$ cat src/rtl/shift_pkg.sv
// Purpose: shared op codes, shifter op codes, result entry type and skid FSM states.
// Latency: n/a (types and constants only).
// Backpressure: n/a.
package shift_pkg;

    localparam int SH_N  = 16;
    localparam int SH_RW = 3;

    // Decoded shift op codes arriving from ID/EX
    localparam logic [2:0] SH_ROL = 3'd0;
    localparam logic [2:0] SH_SLL = 3'd1;
    localparam logic [2:0] SH_ROR = 3'd2;
    localparam logic [2:0] SH_SRL = 3'd3;
    localparam logic [2:0] SH_SRA = 3'd4;

    // Op codes understood by the barrel shifter
    localparam logic [1:0] SHF_ROL = 2'b00;
    localparam logic [1:0] SHF_SLL = 2'b01;
    localparam logic [1:0] SHF_SRA = 2'b10;
    localparam logic [1:0] SHF_SRL = 2'b11;

    typedef struct packed {
        logic [SH_N-1:0]  data;
        logic [SH_RW-1:0] rd;
        logic             zero;
        logic             err;
    } sh_entry_t;

    typedef enum logic [1:0] {
        EMPTY = 2'd0,
        ONE   = 2'd1,
        FULL  = 2'd2
    } sh_state_t;

endpackage

$ cat src/rtl/shift_exec_stage_shifter.sv
// Purpose: 16-bit barrel shifter supporting ROL, SLL, SRA and SRL.
// Latency: purely combinational.
// Backpressure: none; no handshake at this level.
import shift_pkg::*;

module shifter (
    input  logic [15:0] A,
    input  logic [1:0]  Op,
    input  logic [3:0]  Cnt,
    output logic [15:0] Y
);

    // Select the shift flavour; a rotate by 0 falls out as A because A>>16 is 0
    always_comb begin
        Y = A;
        case (Op)
            SHF_ROL: Y = (A << Cnt) | (A >> (5'd16 - {1'b0, Cnt}));
            SHF_SLL: Y = A << Cnt;
            SHF_SRA: Y = $signed(A) >>> Cnt;
            SHF_SRL: Y = A >> Cnt;
            default: Y = A;
        endcase
    end

endmodule

$ cat src/rtl/shift_exec_stage.sv
// Purpose: execute-stage shift unit (ROL/SLL/ROR/SRL/SRA) feeding EX/MEM.
// Latency: 1 cycle from accept to out_valid; sustains 1 op/cycle.
// Backpressure: 2-entry skid buffer; in_ready is a registered function of FSM state.
import shift_pkg::*;

module shift_exec_stage #(
    parameter int N  = SH_N,
    parameter int RW = SH_RW
) (
    input  logic          clk,
    input  logic          rst,
    input  logic          flush,
    input  logic          in_valid,
    output logic          in_ready,
    input  logic [2:0]    in_op,
    input  logic [N-1:0]  in_a,
    input  logic [3:0]    in_cnt,
    input  logic [RW-1:0] in_rd,
    output logic          out_valid,
    input  logic          out_ready,
    output logic [N-1:0]  out_data,
    output logic [RW-1:0] out_rd,
    output logic          out_zero,
    output logic          out_err
);

    localparam sh_entry_t ENTRY_RST = '{data: '0, rd: '0, zero: 1'b1, err: 1'b0};

    sh_state_t  state, nextState;
    sh_entry_t  mainReg, skidReg, newEntry;
    logic [1:0] shOp;
    logic [3:0] shCnt;
    logic [N-1:0] shY;
    logic       illegal;
    logic       accept, emit;
    logic       loadMain, loadSkid, moveSkid;

    // Map the decoded op onto the shifter; ROR becomes ROL by (16 - cnt) mod 16
    always_comb begin
        shOp    = SHF_ROL;
        shCnt   = in_cnt;
        illegal = 1'b0;
        case (in_op)
            SH_ROL: shOp = SHF_ROL;
            SH_SLL: shOp = SHF_SLL;
            SH_ROR: begin
                shOp  = SHF_ROL;
                shCnt = 4'd0 - in_cnt;
            end
            SH_SRL: shOp = SHF_SRL;
            SH_SRA: shOp = SHF_SRA;
            default: illegal = 1'b1;
        endcase
    end

    shifter uShifter (
        .A   (in_a),
        .Op  (shOp),
        .Cnt (shCnt),
        .Y   (shY)
    );

    // Build the entry to store; zero/err flags are computed here so the outputs stay pure registers
    always_comb begin
        newEntry.data = illegal ? '0 : shY;
        newEntry.rd   = in_rd;
        newEntry.zero = (newEntry.data == '0);
        newEntry.err  = illegal;
    end

    assign in_ready  = (state != FULL);
    assign out_valid = (state != EMPTY);
    assign accept    = in_valid & in_ready;
    assign emit      = out_valid & out_ready;

    // Skid FSM next state and register load controls; flush overrides any transfer
    always_comb begin
        nextState = state;
        loadMain  = 1'b0;
        loadSkid  = 1'b0;
        moveSkid  = 1'b0;
        if (flush) begin
            nextState = EMPTY;
        end else begin
            case (state)
                EMPTY: begin
                    if (accept) begin
                        loadMain  = 1'b1;
                        nextState = ONE;
                    end
                end
                ONE: begin
                    if (accept && emit) begin
                        loadMain = 1'b1;
                    end else if (accept) begin
                        loadSkid  = 1'b1;
                        nextState = FULL;
                    end else if (emit) begin
                        nextState = EMPTY;
                    end
                end
                FULL: begin
                    if (emit) begin
                        moveSkid  = 1'b1;
                        nextState = ONE;
                    end
                end
                default: nextState = EMPTY;
            endcase
        end
    end

    // State register
    always_ff @(posedge clk or posedge rst) begin
        if (rst) begin
            state <= EMPTY;
        end else begin
            state <= nextState;
        end
    end

    // Main and skid data registers; both hold while stalled so outputs never change under backpressure
    always_ff @(posedge clk or posedge rst) begin
        if (rst) begin
            mainReg <= ENTRY_RST;
            skidReg <= ENTRY_RST;
        end else begin
            if (loadMain) begin
                mainReg <= newEntry;
            end else if (moveSkid) begin
                mainReg <= skidReg;
            end
            if (loadSkid) begin
                skidReg <= newEntry;
            end
        end
    end

    assign out_data = mainReg.data;
    assign out_rd   = mainReg.rd;
    assign out_zero = mainReg.zero;
    assign out_err  = mainReg.err;

endmodule

$ cat config.mk
export PLATFORM = ihp-sg13g2
export DESIGN_NAME = shift_exec_stage
export DESIGN_NICKNAME = d
export VERILOG_FILES = /design/src/rtl/shift_pkg.sv /design/src/rtl/shift_exec_stage_shifter.sv /design/src/rtl/shift_exec_stage.sv
export SDC_FILE = /design/constraint.sdc
export NUM_CORES = 1
export LEC_CHECK = 0
export BUFFER_PORTS_ARGS = -buffer_cell sg13g2_buf_2
export CORE_MARGIN = 20
export CORE_UTILIZATION = 40
export DETAILED_ROUTE_END_ITERATION = 6
export HOLD_SLACK_MARGIN = 0.1
export RECOVER_POWER = 25
export SETUP_SLACK_MARGIN = 0.02
export SYNTH_ARGS = -nofsm -noshare
export SYNTH_HDL_FRONTEND = slang
export SYNTH_HIERARCHICAL = 1
export SYNTH_SLANG_ARGS = --single-unit
$ cat constraint.sdc
create_clock -name clk -period 2.46 [get_ports clk]
set_input_delay 0.123 -clock clk [delete_from_list [all_inputs] [get_ports clk]]
set_output_delay 0.123 -clock clk [all_outputs]
set_load 0.01 [all_outputs]
==> results of run 1 <==
==> synthesized netlist by cell type, drive strengths merged, types with 11 or more instances <==
cell type   n
and2       21
nand2      53
mux2       89
or2        12
dfrbpq     44
mux4       26
a22oi      19
a21oi      13
o21ai      43
inv        16
nand3      33
buf        64
nor2b      17
nor2       29
nor3       13
a221oi     13
nand2b     11
==> metal layers <==
layer | vias up | wire [um] | global-route usage, %
Metal1 | 2223 | - | -
Metal3 | 179 | 8670 | 11.5
Metal4 | 8 | 1110 | 0.117
Metal5 | - | 57 | 0
Metal2 | 2173 | 9810 | 19.4
==> how the worst min path moves through the flow <==
| stage | startpoint | endpoint | slack (ns) | cells past startpoint |
|---|---|---|---|---|
| 2_1_floorplan | flush | state[0] | 0.18 | 1 |
| 3_3_place_gp | skidReg[6] | skidReg[6] | 0.27 | 2 |
| 3_5_place_dp | skidReg[8] | skidReg[8] | 0.28 | 2 |
| 4_1_cts | flush | state[0] | 0.11 | 2 |
| 5_1_grt | flush | state[0] | 0.12 | 2 |
| 6_report | flush | state[0] | 0.12 | 2 |
==> power groups by stage <==
stage	Clock (mW)	Sequential [mW]	Combinational [mW]
CTS	0.458	1.27	0.785
detailed placement	0	1.27	0.781
floorplan	0	1.27	0.561
finish	0.451	1.26	0.785
global placement	0	1.27	0.772
global route	0.484	1.28	0.852
==> kinds of logic (layout without fill, tap and decap cells) <==
family | Yosys count | count (layout) | synth area share (%)
simple gates | 212 | 212 | 21.8
buf+inv | 80 | 168 | 10.9
compound gates | 94 | 94 | 11.3
mux | 115 | 115 | 30.2
xor+xnor | 5 | 5 | 0.840
flops | 44 | 44 | 24.9
==> state kept, by name (all words and copies together), names as in the netlist <==
name	count
state	2
out_data	16
out_err	1
out_zero	1
skidReg	21
out_rd	3
==> critical path, cell delays in order <==
cell and delay (ns):
buf_2 0.06, inv_1 0.04, nor3_1 0.17, nand2_1 0.10
xnor2_1 0.11, buf_2 0.16, buf_2 0.16, buf_2 0.12
nor2b_2 0.20, nand3_1 0.13, nand3_1 0.07, a22oi_1 0.08
or4_1 0.23, nor4_1 0.16, nand4_1 0.13, and2_1 0.11
mux2_1 0.11
==> stage by stage <==
step                power [mW]  hold WS (ns)  std cells  worst slack (ns)
detailed placement        2.05         0.280        625             0.101
CTS                       2.51         0.114        638             0.280
finish                    2.50         0.122        638             0.245
floorplan                 1.83         0.179        550             0.475
global route              2.61         0.119        638            0.0614
global placement          2.04         0.274        625             0.113
==> area by class of cell <==
| cell class | instances | share of cell area [%] |
|---|---|---|
| sequential | 44 | 23.5 |
| inverter | 16 | 1.05 |
| clock inverter | 4 | 0.237 |
| timing repair buffer | 139 | 12.6 |
| clock buffer | 9 | 2.31 |
| multi-input combinational | 426 | 60.4 |
==> reports/qor.csv, run 1 <==
stage,metric,value,unit
cts,post-cts sizing count,0,
timing,Setup TNS,0,ns
synth,post-synth top area share,24.9,%
finish,Multi-input gate area,0.00555,sq mm
worst_setup_path,Worst Path Arrival,2.27,ns
cts,H-Tree Level Count,3,
pwr,Peak VDD IR,4.75,mV
worst_setup_path,flop2flop setup slack,1.07,ns
worst_setup_path,RR Endpoint,out_data[7],
drt,DR DRC count,0,
synth,Synth Instances,550,
finish,most frequent cells in the layout,"mux2_1, buf_1, buf_2",
worst_setup_path,Critical Path End,skidReg[1],
finish,Fillers,1320,
synth,sequential fraction of the synthesis area,24.9,%
finish,"most common cell after layout, fill and taps aside",mux2_1,
timing,Least-Margin Pin Slew,0.380,ns
pwr,share of power burned in combinational logic,31.4,%
cts,CTS root buf,buf_8,
cts,TritonCTS buffer count,9,
cts,CTS Hold Bufs,0,
finish,register area,0.00216,sq mm
drt,DR iter-0 viols,328,
outcome,outcome,completed,
global_route,vias in the first global route,4546,
finish,# diodes,0,
cts,"Clk Latency, worst-skew pair",0.17,ns
worst_setup_path,reg2reg start,state[1],
pwr,leakage power,780,nW
global_route,GRT overflow,0,
synth,Seq cells post-synth,44,
timing,max-fanout violation count,0,
timing,crit path time final,2.21,ns
drt,average routed wire per standard cell,30.8,um
synth,synth top area cells,"dfrbpq_1, mux2_1, mux4_1, o21ai_1, nand2_1",
cts,"Reg clk slew, reported paths",0.03,ns
drt,Via Count,4583,
pwr,sequential power share,50.5,%
floorplanning,die area,0.0350,sq mm
timing,final period utilization,90.0,%
synth,cell area after synthesis,0.00864,sq mm
synth,Syn Area/Cell,15.7,sq um
finish,fraction of layout cells with a size suffix above 1,13.8,%
finish,fin nets,667,
synth,yosys warns,4,
placement,IO Port Bufs,53,
drt,DRT Pass-1 Iters,5,
floorplanning,row count,38,
timing,Relative slew margins,84.8,%
pwr,Net Sw Frac,25.3,%
worst_setup_path,crit path from,in_op[1],
floorplanning,tap cells,0,
worst_setup_path,CP required,2.51,ns
global_route,initial antenna violation count,0,
placement,Area after DPL,0.00896,sq mm
drt,number of antenna-violating nets in the routed design,0,
pwr,switching power,631,uW
worst_setup_path,R2R depth,6,
placement,routability cong.,0.520,
timing,RSZ-0062 raised after global routing,no,
finish,Post-Route Utilization,43.7,%
worst_setup_path,worst-path fanout max,8,
global_route,Total GRT Usage,7.54,%
timing,Final Hold Violating Endpoints,0,
placement,post-DP HPWL,16200,um
run,Max-Cap Viols,0,
floorplanning,# IOs,54,
timing,final slew viol count,0,
floorplanning,die height,187,um
finish,area delta synth->final,6.32,%
synth,"Top FF cell, synth",dfrbpq_1,
floorplanning,core outline area,0.0210,sq mm
synth,Yosys cell types,39,
hold_path,hold crit path type,input pin to register,
synth,post-synth top area cell,dfrbpq_1,
cts,CTS tree,built,
global_route,first-pass GRT wire length,30500,um
cts,clock sinks,44,
finish,final instance area,0.00919,sq mm
timing,clock skew,0.00286,ns
pwr,pwr/cell area,272,mW/mm^2
worst_setup_path,critical path class,input pin to register,
drt,vias per cell,7.18,
timing,Final setup viols,0,
timing,Max Freq,452,MHz
floorplanning,starting density of the core,41.1,%
pwr,clock network power share,18.1,%
cts,Clock Path Buffers,2,
worst_setup_path,startpoint types,input pin,
floorplanning,DIE WIDTH,187,um
worst_setup_path,Worst Setup End Kind,register,
cts,post-CTS setup buffer count,0,
synth,Synth Net Count,581,
drt,Total Wirelength,19600,um
pwr,Int Pwr,1.87,mW
global_route,largest net degree at the start of global routing,9,
No activity file was read; power rests on OpenSTA's default activity.
==> run 2, diff against run 1 <==
--- a/config.mk
+++ b/config.mk
@@ -10,7 +10,6 @@
 export CORE_UTILIZATION = 40
 export DETAILED_ROUTE_END_ITERATION = 6
 export HOLD_SLACK_MARGIN = 0.1
-export RECOVER_POWER = 25
 export SETUP_SLACK_MARGIN = 0.02
 export SYNTH_ARGS = -nofsm -noshare
 export SYNTH_HDL_FRONTEND = slang
==> reports/qor.csv, run 2 (same netlist as run 1, synthesis figures left out) <==
stage,metric,value,unit,change
outcome,outcome,completed,,
global_route,Total GRT Usage,7.54,%,unchanged
timing,Setup TNS,0,ns,unchanged
pwr,Peak VDD IR,4.75,mV,about the same
floorplanning,row count,38,,unchanged
timing,clock skew,0.00286,ns,+0.00000462 ns
finish,"most common cell after layout, fill and taps aside",mux2_1,,
global_route,initial antenna violation count,0,,unchanged
global_route,largest net degree at the start of global routing,9,,unchanged
pwr,total power,2.50,mW,+0.12%
run,Max-Cap Viols,0,,unchanged
cts,clock sinks,44,,unchanged
cts,post-CTS setup buffer count,0,,unchanged
finish,most flop-heavy register,skidReg,,
timing,final period utilization,89.8,%,-0.19 points
global_route,first-pass GRT wire length,30500,um,unchanged
pwr,share of power burned in combinational logic,31.5,%,about the same
timing,RSZ-0062 raised after global routing,no,,
cts,"Reg clk slew, reported paths",0.03,ns,about the same
cts,post-cts sizing count,0,,unchanged
worst_setup_path,critical path's largest stage delay,0.23,ns,about the same
worst_setup_path,critical path class,input pin to register,,
cts,CTS Hold Bufs,0,,unchanged
worst_setup_path,CP Cell Sequence,buf_2 -> inv_1 -> nor3_1 -> nand2_1 -> xnor2_1 -> buf_2 -> buf_2 -> buf_2 -> nor2b_2 -> nand3_1 -> nand3_1 -> a22oi_1 -> or4_1 -> nor4_1 -> nand4_1 -> and2_1 -> mux2_1,,
cts,CTS tree,built,,
finish,max reg flops,21,,unchanged
finish,fin nets,667,,unchanged
cts,"Clk Latency, worst-skew pair",0.17,ns,about the same
finish,final instance area,0.00920,sq mm,+0.12%
floorplanning,# IOs,54,,unchanged
drt,average routed wire per standard cell,30.8,um,about the same
drt,DRT Pass-1 Iters,5,,unchanged
cts,Clock Path Buffers,2,,unchanged
pwr,switching power,631,uW,-0.10%
worst_setup_path,startpoint types,input pin,,
worst_setup_path,flop2flop setup slack,1.07,ns,about the same
cts,TritonCTS buffer count,9,,unchanged
timing,Final Hold Violating Endpoints,0,,unchanged
drt,Total Wirelength,19600,um,about the same
cts,CTS root buf,buf_8,,
worst_setup_path,Worst Setup End Kind,register,,
finish,area delta synth->final,6.45,%,
global_route,vias in the first global route,4546,,unchanged
floorplanning,starting density of the core,41.1,%,unchanged
placement,routability cong.,0.520,,unchanged
hold_path,HP Start,flush,,
drt,DR DRC count,0,,unchanged
cts,H-Tree Level Count,3,,unchanged
placement,Area after DPL,0.00896,sq mm,unchanged
global_route,GRT overflow,0,,unchanged
worst_setup_path,RR Endpoint,out_data[7],,
hold_path,Hold Path Sink,state[0],,
worst_setup_path,CP max-delay cell,or4_1,,
floorplanning,die height,187,um,unchanged
hold_path,hold depth,2,,unchanged
floorplanning,die area,0.0350,sq mm,unchanged
floorplanning,core outline area,0.0210,sq mm,unchanged
timing,max-fanout violation count,0,,unchanged
timing,final worst slack,0.250,ns,+0.00473 ns
floorplanning,DIE WIDTH,187,um,unchanged
pwr,sequential power share,50.5,%,about the same
timing,Final setup viols,0,,unchanged
placement,post-DP HPWL,16200,um,unchanged
timing,crit path time final,2.21,ns,-0.00473 ns
worst_setup_path,CP required,2.51,ns,about the same
worst_setup_path,cell mode on critical path,buf_2,,
drt,Via Count,4584,,+0.022%
pwr,pwr/cell area,272,mW/mm^2,about the same
timing,Max Freq,452,MHz,+0.21%
finish,most frequent cells in the layout,"mux2_1, buf_2, buf_1",,
worst_setup_path,R2R depth,6,,unchanged
pwr,Net Sw Frac,25.2,%,-0.057 points
drt,number of antenna-violating nets in the routed design,0,,unchanged
finish,Fillers,1321,,+0.076%
finish,fraction of layout cells with a size suffix above 1,14.7,%,+0.94 points
worst_setup_path,reg2reg start,state[1],,
timing,final slew viol count,0,,unchanged
placement,IO Port Bufs,53,,unchanged
hold_path,hold crit path type,input pin to register,,
placement,pre-CTS setup slack,0.101,ns,unchanged
drt,vias per cell,7.18,,about the same
pwr,leakage power,780,nW,about the same
timing,Least-Margin Pin Slew,0.386,ns,+0.00564 ns
pwr,clock network power share,18.0,%,about the same
floorplanning,tap cells,0,,unchanged
pwr,Int Pwr,1.87,mW,+0.20%
worst_setup_path,Worst Path Arrival,2.26,ns,about the same
finish,# diodes,0,,unchanged
drt,DR iter-0 viols,339,,+3.4%
timing,Relative slew margins,84.6,%,-0.22 points
worst_setup_path,worst-path fanout max,8,,unchanged
## run 2: layer usage
metal	track usage (%)	routed length, um	vias up
Metal3	11.5	8650	180
Metal5	0	48	-
Metal4	0.117	1120	7
Metal1	-	-	2223
Metal2	19.4	9820	2174
## run 2: area by class of cell
class / count / area [sq um] / area share, %
inverter: 16 / 96.2 / 1.05
clock buffer: 9 / 212 / 2.31
multi-input combinational: 426 / 5550 / 60.3
sequential: 44 / 2160 / 23.4
timing repair buffer: 139 / 1170 / 12.7
clock inverter: 4 / 21.8 / 0.237
## run 2: power groups by stage
stage / Sequential (mW) / Combinational [mW] / Clock [mW]
2_1_floorplan: 1.27 / 0.561 / 0
3_3_place_gp: 1.27 / 0.772 / 0
3_5_place_dp: 1.27 / 0.781 / 0
4_1_cts: 1.27 / 0.785 / 0.458
5_1_grt: 1.28 / 0.855 / 0.484
6_report: 1.26 / 0.787 / 0.451
## run 2: critical path: cells and delay by family
kind	cells	cell delay, ns
muxes	1	0.11
and+or+nand+nor	9	1.28
AOI/OAI and AO/OA	1	0.08
buffers and inverters	5	0.54
xor gates and xnor gates	1	0.11
## run 2: metrics by stage
step                      hold slack, ns  utilization, %  instances
final                              0.121            43.7        638
after floorplan                    0.179               -        550
after detailed placement           0.280            42.6        625
after CTS                          0.114            43.7        638
after global placement             0.274            42.6        625
after global routing               0.119            43.7        638
## run 2: worst max-delay path by stage
stage | from | end | slack [ns] | depth (start not counted)
final | in_op[1] | skidReg[1] | 0.25 | 17
after global routing | in_op[1] | skidReg[1] | 0.06 | 16
after CTS | in_op[1] | out_zero | 0.28 | 17
after detailed placement | in_op[1] | out_zero | 0.10 | 17
after global placement | in_op[1] | out_zero | 0.11 | 17
after floorplan | in_op[1] | out_zero | 0.48 | 16
==> run 3, diff against run 2 <==
--- a/config.mk
+++ b/config.mk
@@ -7,7 +7,7 @@
 export LEC_CHECK = 0
 export BUFFER_PORTS_ARGS = -buffer_cell sg13g2_buf_2
 export CORE_MARGIN = 20
-export CORE_UTILIZATION = 40
+export CORE_UTILIZATION = 35
 export DETAILED_ROUTE_END_ITERATION = 6
 export HOLD_SLACK_MARGIN = 0.1
 export SETUP_SLACK_MARGIN = 0.02
==> reports/qor.csv, run 3 (same netlist as run 1, synthesis figures left out) <==
stage,metric,value,unit,change
cts,CTS Hold Bufs,0,,unchanged
worst_setup_path,worst-path fanout max,5,,-3
hold_path,hold crit path type,input pin to register,,
timing,Max Freq,447,MHz,-1.2%
global_route,largest net degree at the start of global routing,9,,unchanged
worst_setup_path,CP max-delay cell,mux2_1,,
cts,CTS tree,built,,
floorplanning,DIE WIDTH,197,um,+5.4%
finish,most frequent cells in the layout,"mux2_1, buf_1, buf_2",,
pwr,leakage power,949,nW,+22%
drt,vias per cell,7.12,,-0.85%
finish,area delta synth->final,7.75,%,
timing,Relative slew margins,84.7,%,+0.14 points
finish,max reg flops,21,,unchanged
finish,most flop-heavy register,skidReg,,
drt,Via Count,4588,,+0.087%
timing,final worst slack,0.223,ns,-0.0268 ns
timing,Final Hold Violating Endpoints,0,,unchanged
drt,wire length on Metal4,1190,um,+5.7%
floorplanning,# IOs,54,,unchanged
placement,IO Port Bufs,53,,unchanged
floorplanning,tap cells,0,,unchanged
floorplanning,core outline area,0.0237,sq mm,+13%
timing,max-fanout violation count,0,,unchanged
timing,Setup TNS,0,ns,unchanged
drt,DR DRC count,0,,unchanged
finish,fin nets,673,,+0.90%
timing,crit path time final,2.24,ns,+0.0268 ns
global_route,vias in the first global route,4682,,+3.0%
timing,final period utilization,90.9,%,+1.1 points
cts,"Clk Latency, worst-skew pair",0.17,ns,about the same
floorplanning,starting density of the core,36.4,%,-4.7 points
timing,RSZ-0062 raised after global routing,no,,
run,Max-Cap Viols,0,,unchanged
drt,number of antenna-violating nets in the routed design,0,,unchanged
worst_setup_path,startpoint types,input pin,,
finish,"most common cell after layout, fill and taps aside",mux2_1,,
drt,DRT Pass-1 Iters,4,,-1
cts,"Reg clk slew, reported paths",0.03,ns,about the same
timing,Final setup viols,0,,unchanged
drt,Total Wirelength,19900,um,+1.4%
finish,fraction of layout cells with a size suffix above 1,14.1,%,-0.60 points
pwr,pwr/cell area,270,mW/mm^2,-0.71%
worst_setup_path,Worst Setup End Kind,register,,
pwr,Peak VDD IR,2.44,mV,-49%
drt,DRT Metal2 WL,9720,um,-0.98%
global_route,Total GRT Usage,6.75,%,-0.79 points
worst_setup_path,worst path buffer plus inverter count,4,,-1
worst_setup_path,Worst Path Arrival,2.29,ns,+0.03 ns
cts,clock sinks,44,,unchanged
worst_setup_path,CP required,2.51,ns,about the same
placement,routability cong.,0.563,,+8.3%
outcome,outcome,completed,,
floorplanning,die height,197,um,+5.4%
cts,H-Tree Level Count,3,,unchanged
floorplanning,row count,40,,+5.3%
timing,Least-Margin Pin Slew,0.383,ns,-0.00358 ns
cts,TritonCTS buffer count,9,,unchanged
drt,DR iter-0 viols,307,,-9.4%
cts,CTS root buf,buf_8,,
finish,Fillers,1516,,+15%
global_route,GRT overflow,0,,unchanged
worst_setup_path,CP top delay family,simple AND/OR/NAND/NOR gates,,
finish,# diodes,0,,unchanged
worst_setup_path,critical path's largest stage delay,0.21,ns,-0.02 ns
floorplanning,die area,0.0389,sq mm,+11%
cts,Clock Path Buffers,2,,unchanged
global_route,first-pass GRT wire length,31200,um,+2.5%
drt,Metal3 Routed Length,8970,um,+3.7%
worst_setup_path,critical path class,input pin to register,,
worst_setup_path,CP Cell Sequence,buf_2 -> inv_1 -> nor3_1 -> nand2_1 -> xnor2_1 -> buf_1 -> buf_1 -> nor3_1 -> mux2_1 -> a22oi_1 -> nand2b_1 -> nand3_1 -> nor4_1 -> nand4_1 -> and2_1 -> mux2_1,,
placement,post-DP HPWL,16500,um,+1.6%
drt,average routed wire per standard cell,30.9,um,+0.43%
global_route,initial antenna violation count,0,,unchanged
timing,final slew viol count,0,,unchanged
timing,clock skew,0.00394,ns,+0.00108 ns
placement,pre-CTS setup slack,0.0838,ns,-0.0171 ns
-- run 3: cell types whose count changed in the layout (fill, tap and decap cells not counted), sizes merged --
cell  previous run  this run
buf            148       154
-- run 3: metrics by stage --
stage	utilization [%]	total power [mW]	area, sq um	cells	hold WS (ns)
after CTS	39.2	2.52	9300	642	0.106
after detailed placement	38.2	2.07	9060	629	0.279
after floorplan	-	1.83	8640	550	0.179
final	39.2	2.51	9310	644	0.117
after global routing	39.2	2.63	9310	644	0.111
after global placement	38.2	2.05	9060	629	0.275
-- run 3: final cells by class --
type / instances / area [sq um] / share of cell area (%)
Inverter: 16 / 96.2 / 1.03
Sequential cell: 44 / 2160 / 23.1
Multi-Input combinational cell: 426 / 5550 / 59.6
Clock inverter: 4 / 21.8 / 0.234
Timing Repair Buffer: 145 / 1280 / 13.7
Clock buffer: 9 / 212 / 2.28
-- run 3: path summary, 6_finish.rpt --
kind	startpoint	to	slack [ns]	cells past startpoint
max	in_op[1]	out_zero	0.22	16
min	flush	state[0]	0.12	2
max reg2reg	state[1]	out_data[4]	1.04	7
min reg2reg	skidReg[0]	skidReg[0]	0.28	2
max in group asynchronous	rst	skidReg[17]	1.53	5
min in group asynchronous	rst	out_rd[2]	0.24	2
-- run 3: what timing repair did --
item                       4_1_cts  5_1_grt
setup endpoints to repair        0        1
gates resized for setup          0        0
setup buffers                    0        2
-- run 3: layer usage --
layer	up-vias	share of wire, %	track usage, %
Metal4	4	6.0	0.285
Metal3	196	45	10.7
Metal2	2150	49	16.8
Metal1	2238	-	-
Metal5	-	0.14	0
-- run 3: worst register-to-register path, delay by kind of cell (launching register included) --
kind          cells  stage delay (ns)
buf+inv           3             0.43
mux               2             0.33
simple gates      2             0.31
flops             1             0.23
-- run 3: where the power goes --
group | switching [mW] | total (mW) | internal (mW)
combinational | 0.397 | 0.798 | 0.401
clock | 0.178 | 0.452 | 0.273
sequential | 0.0594 | 1.26 | 1.20
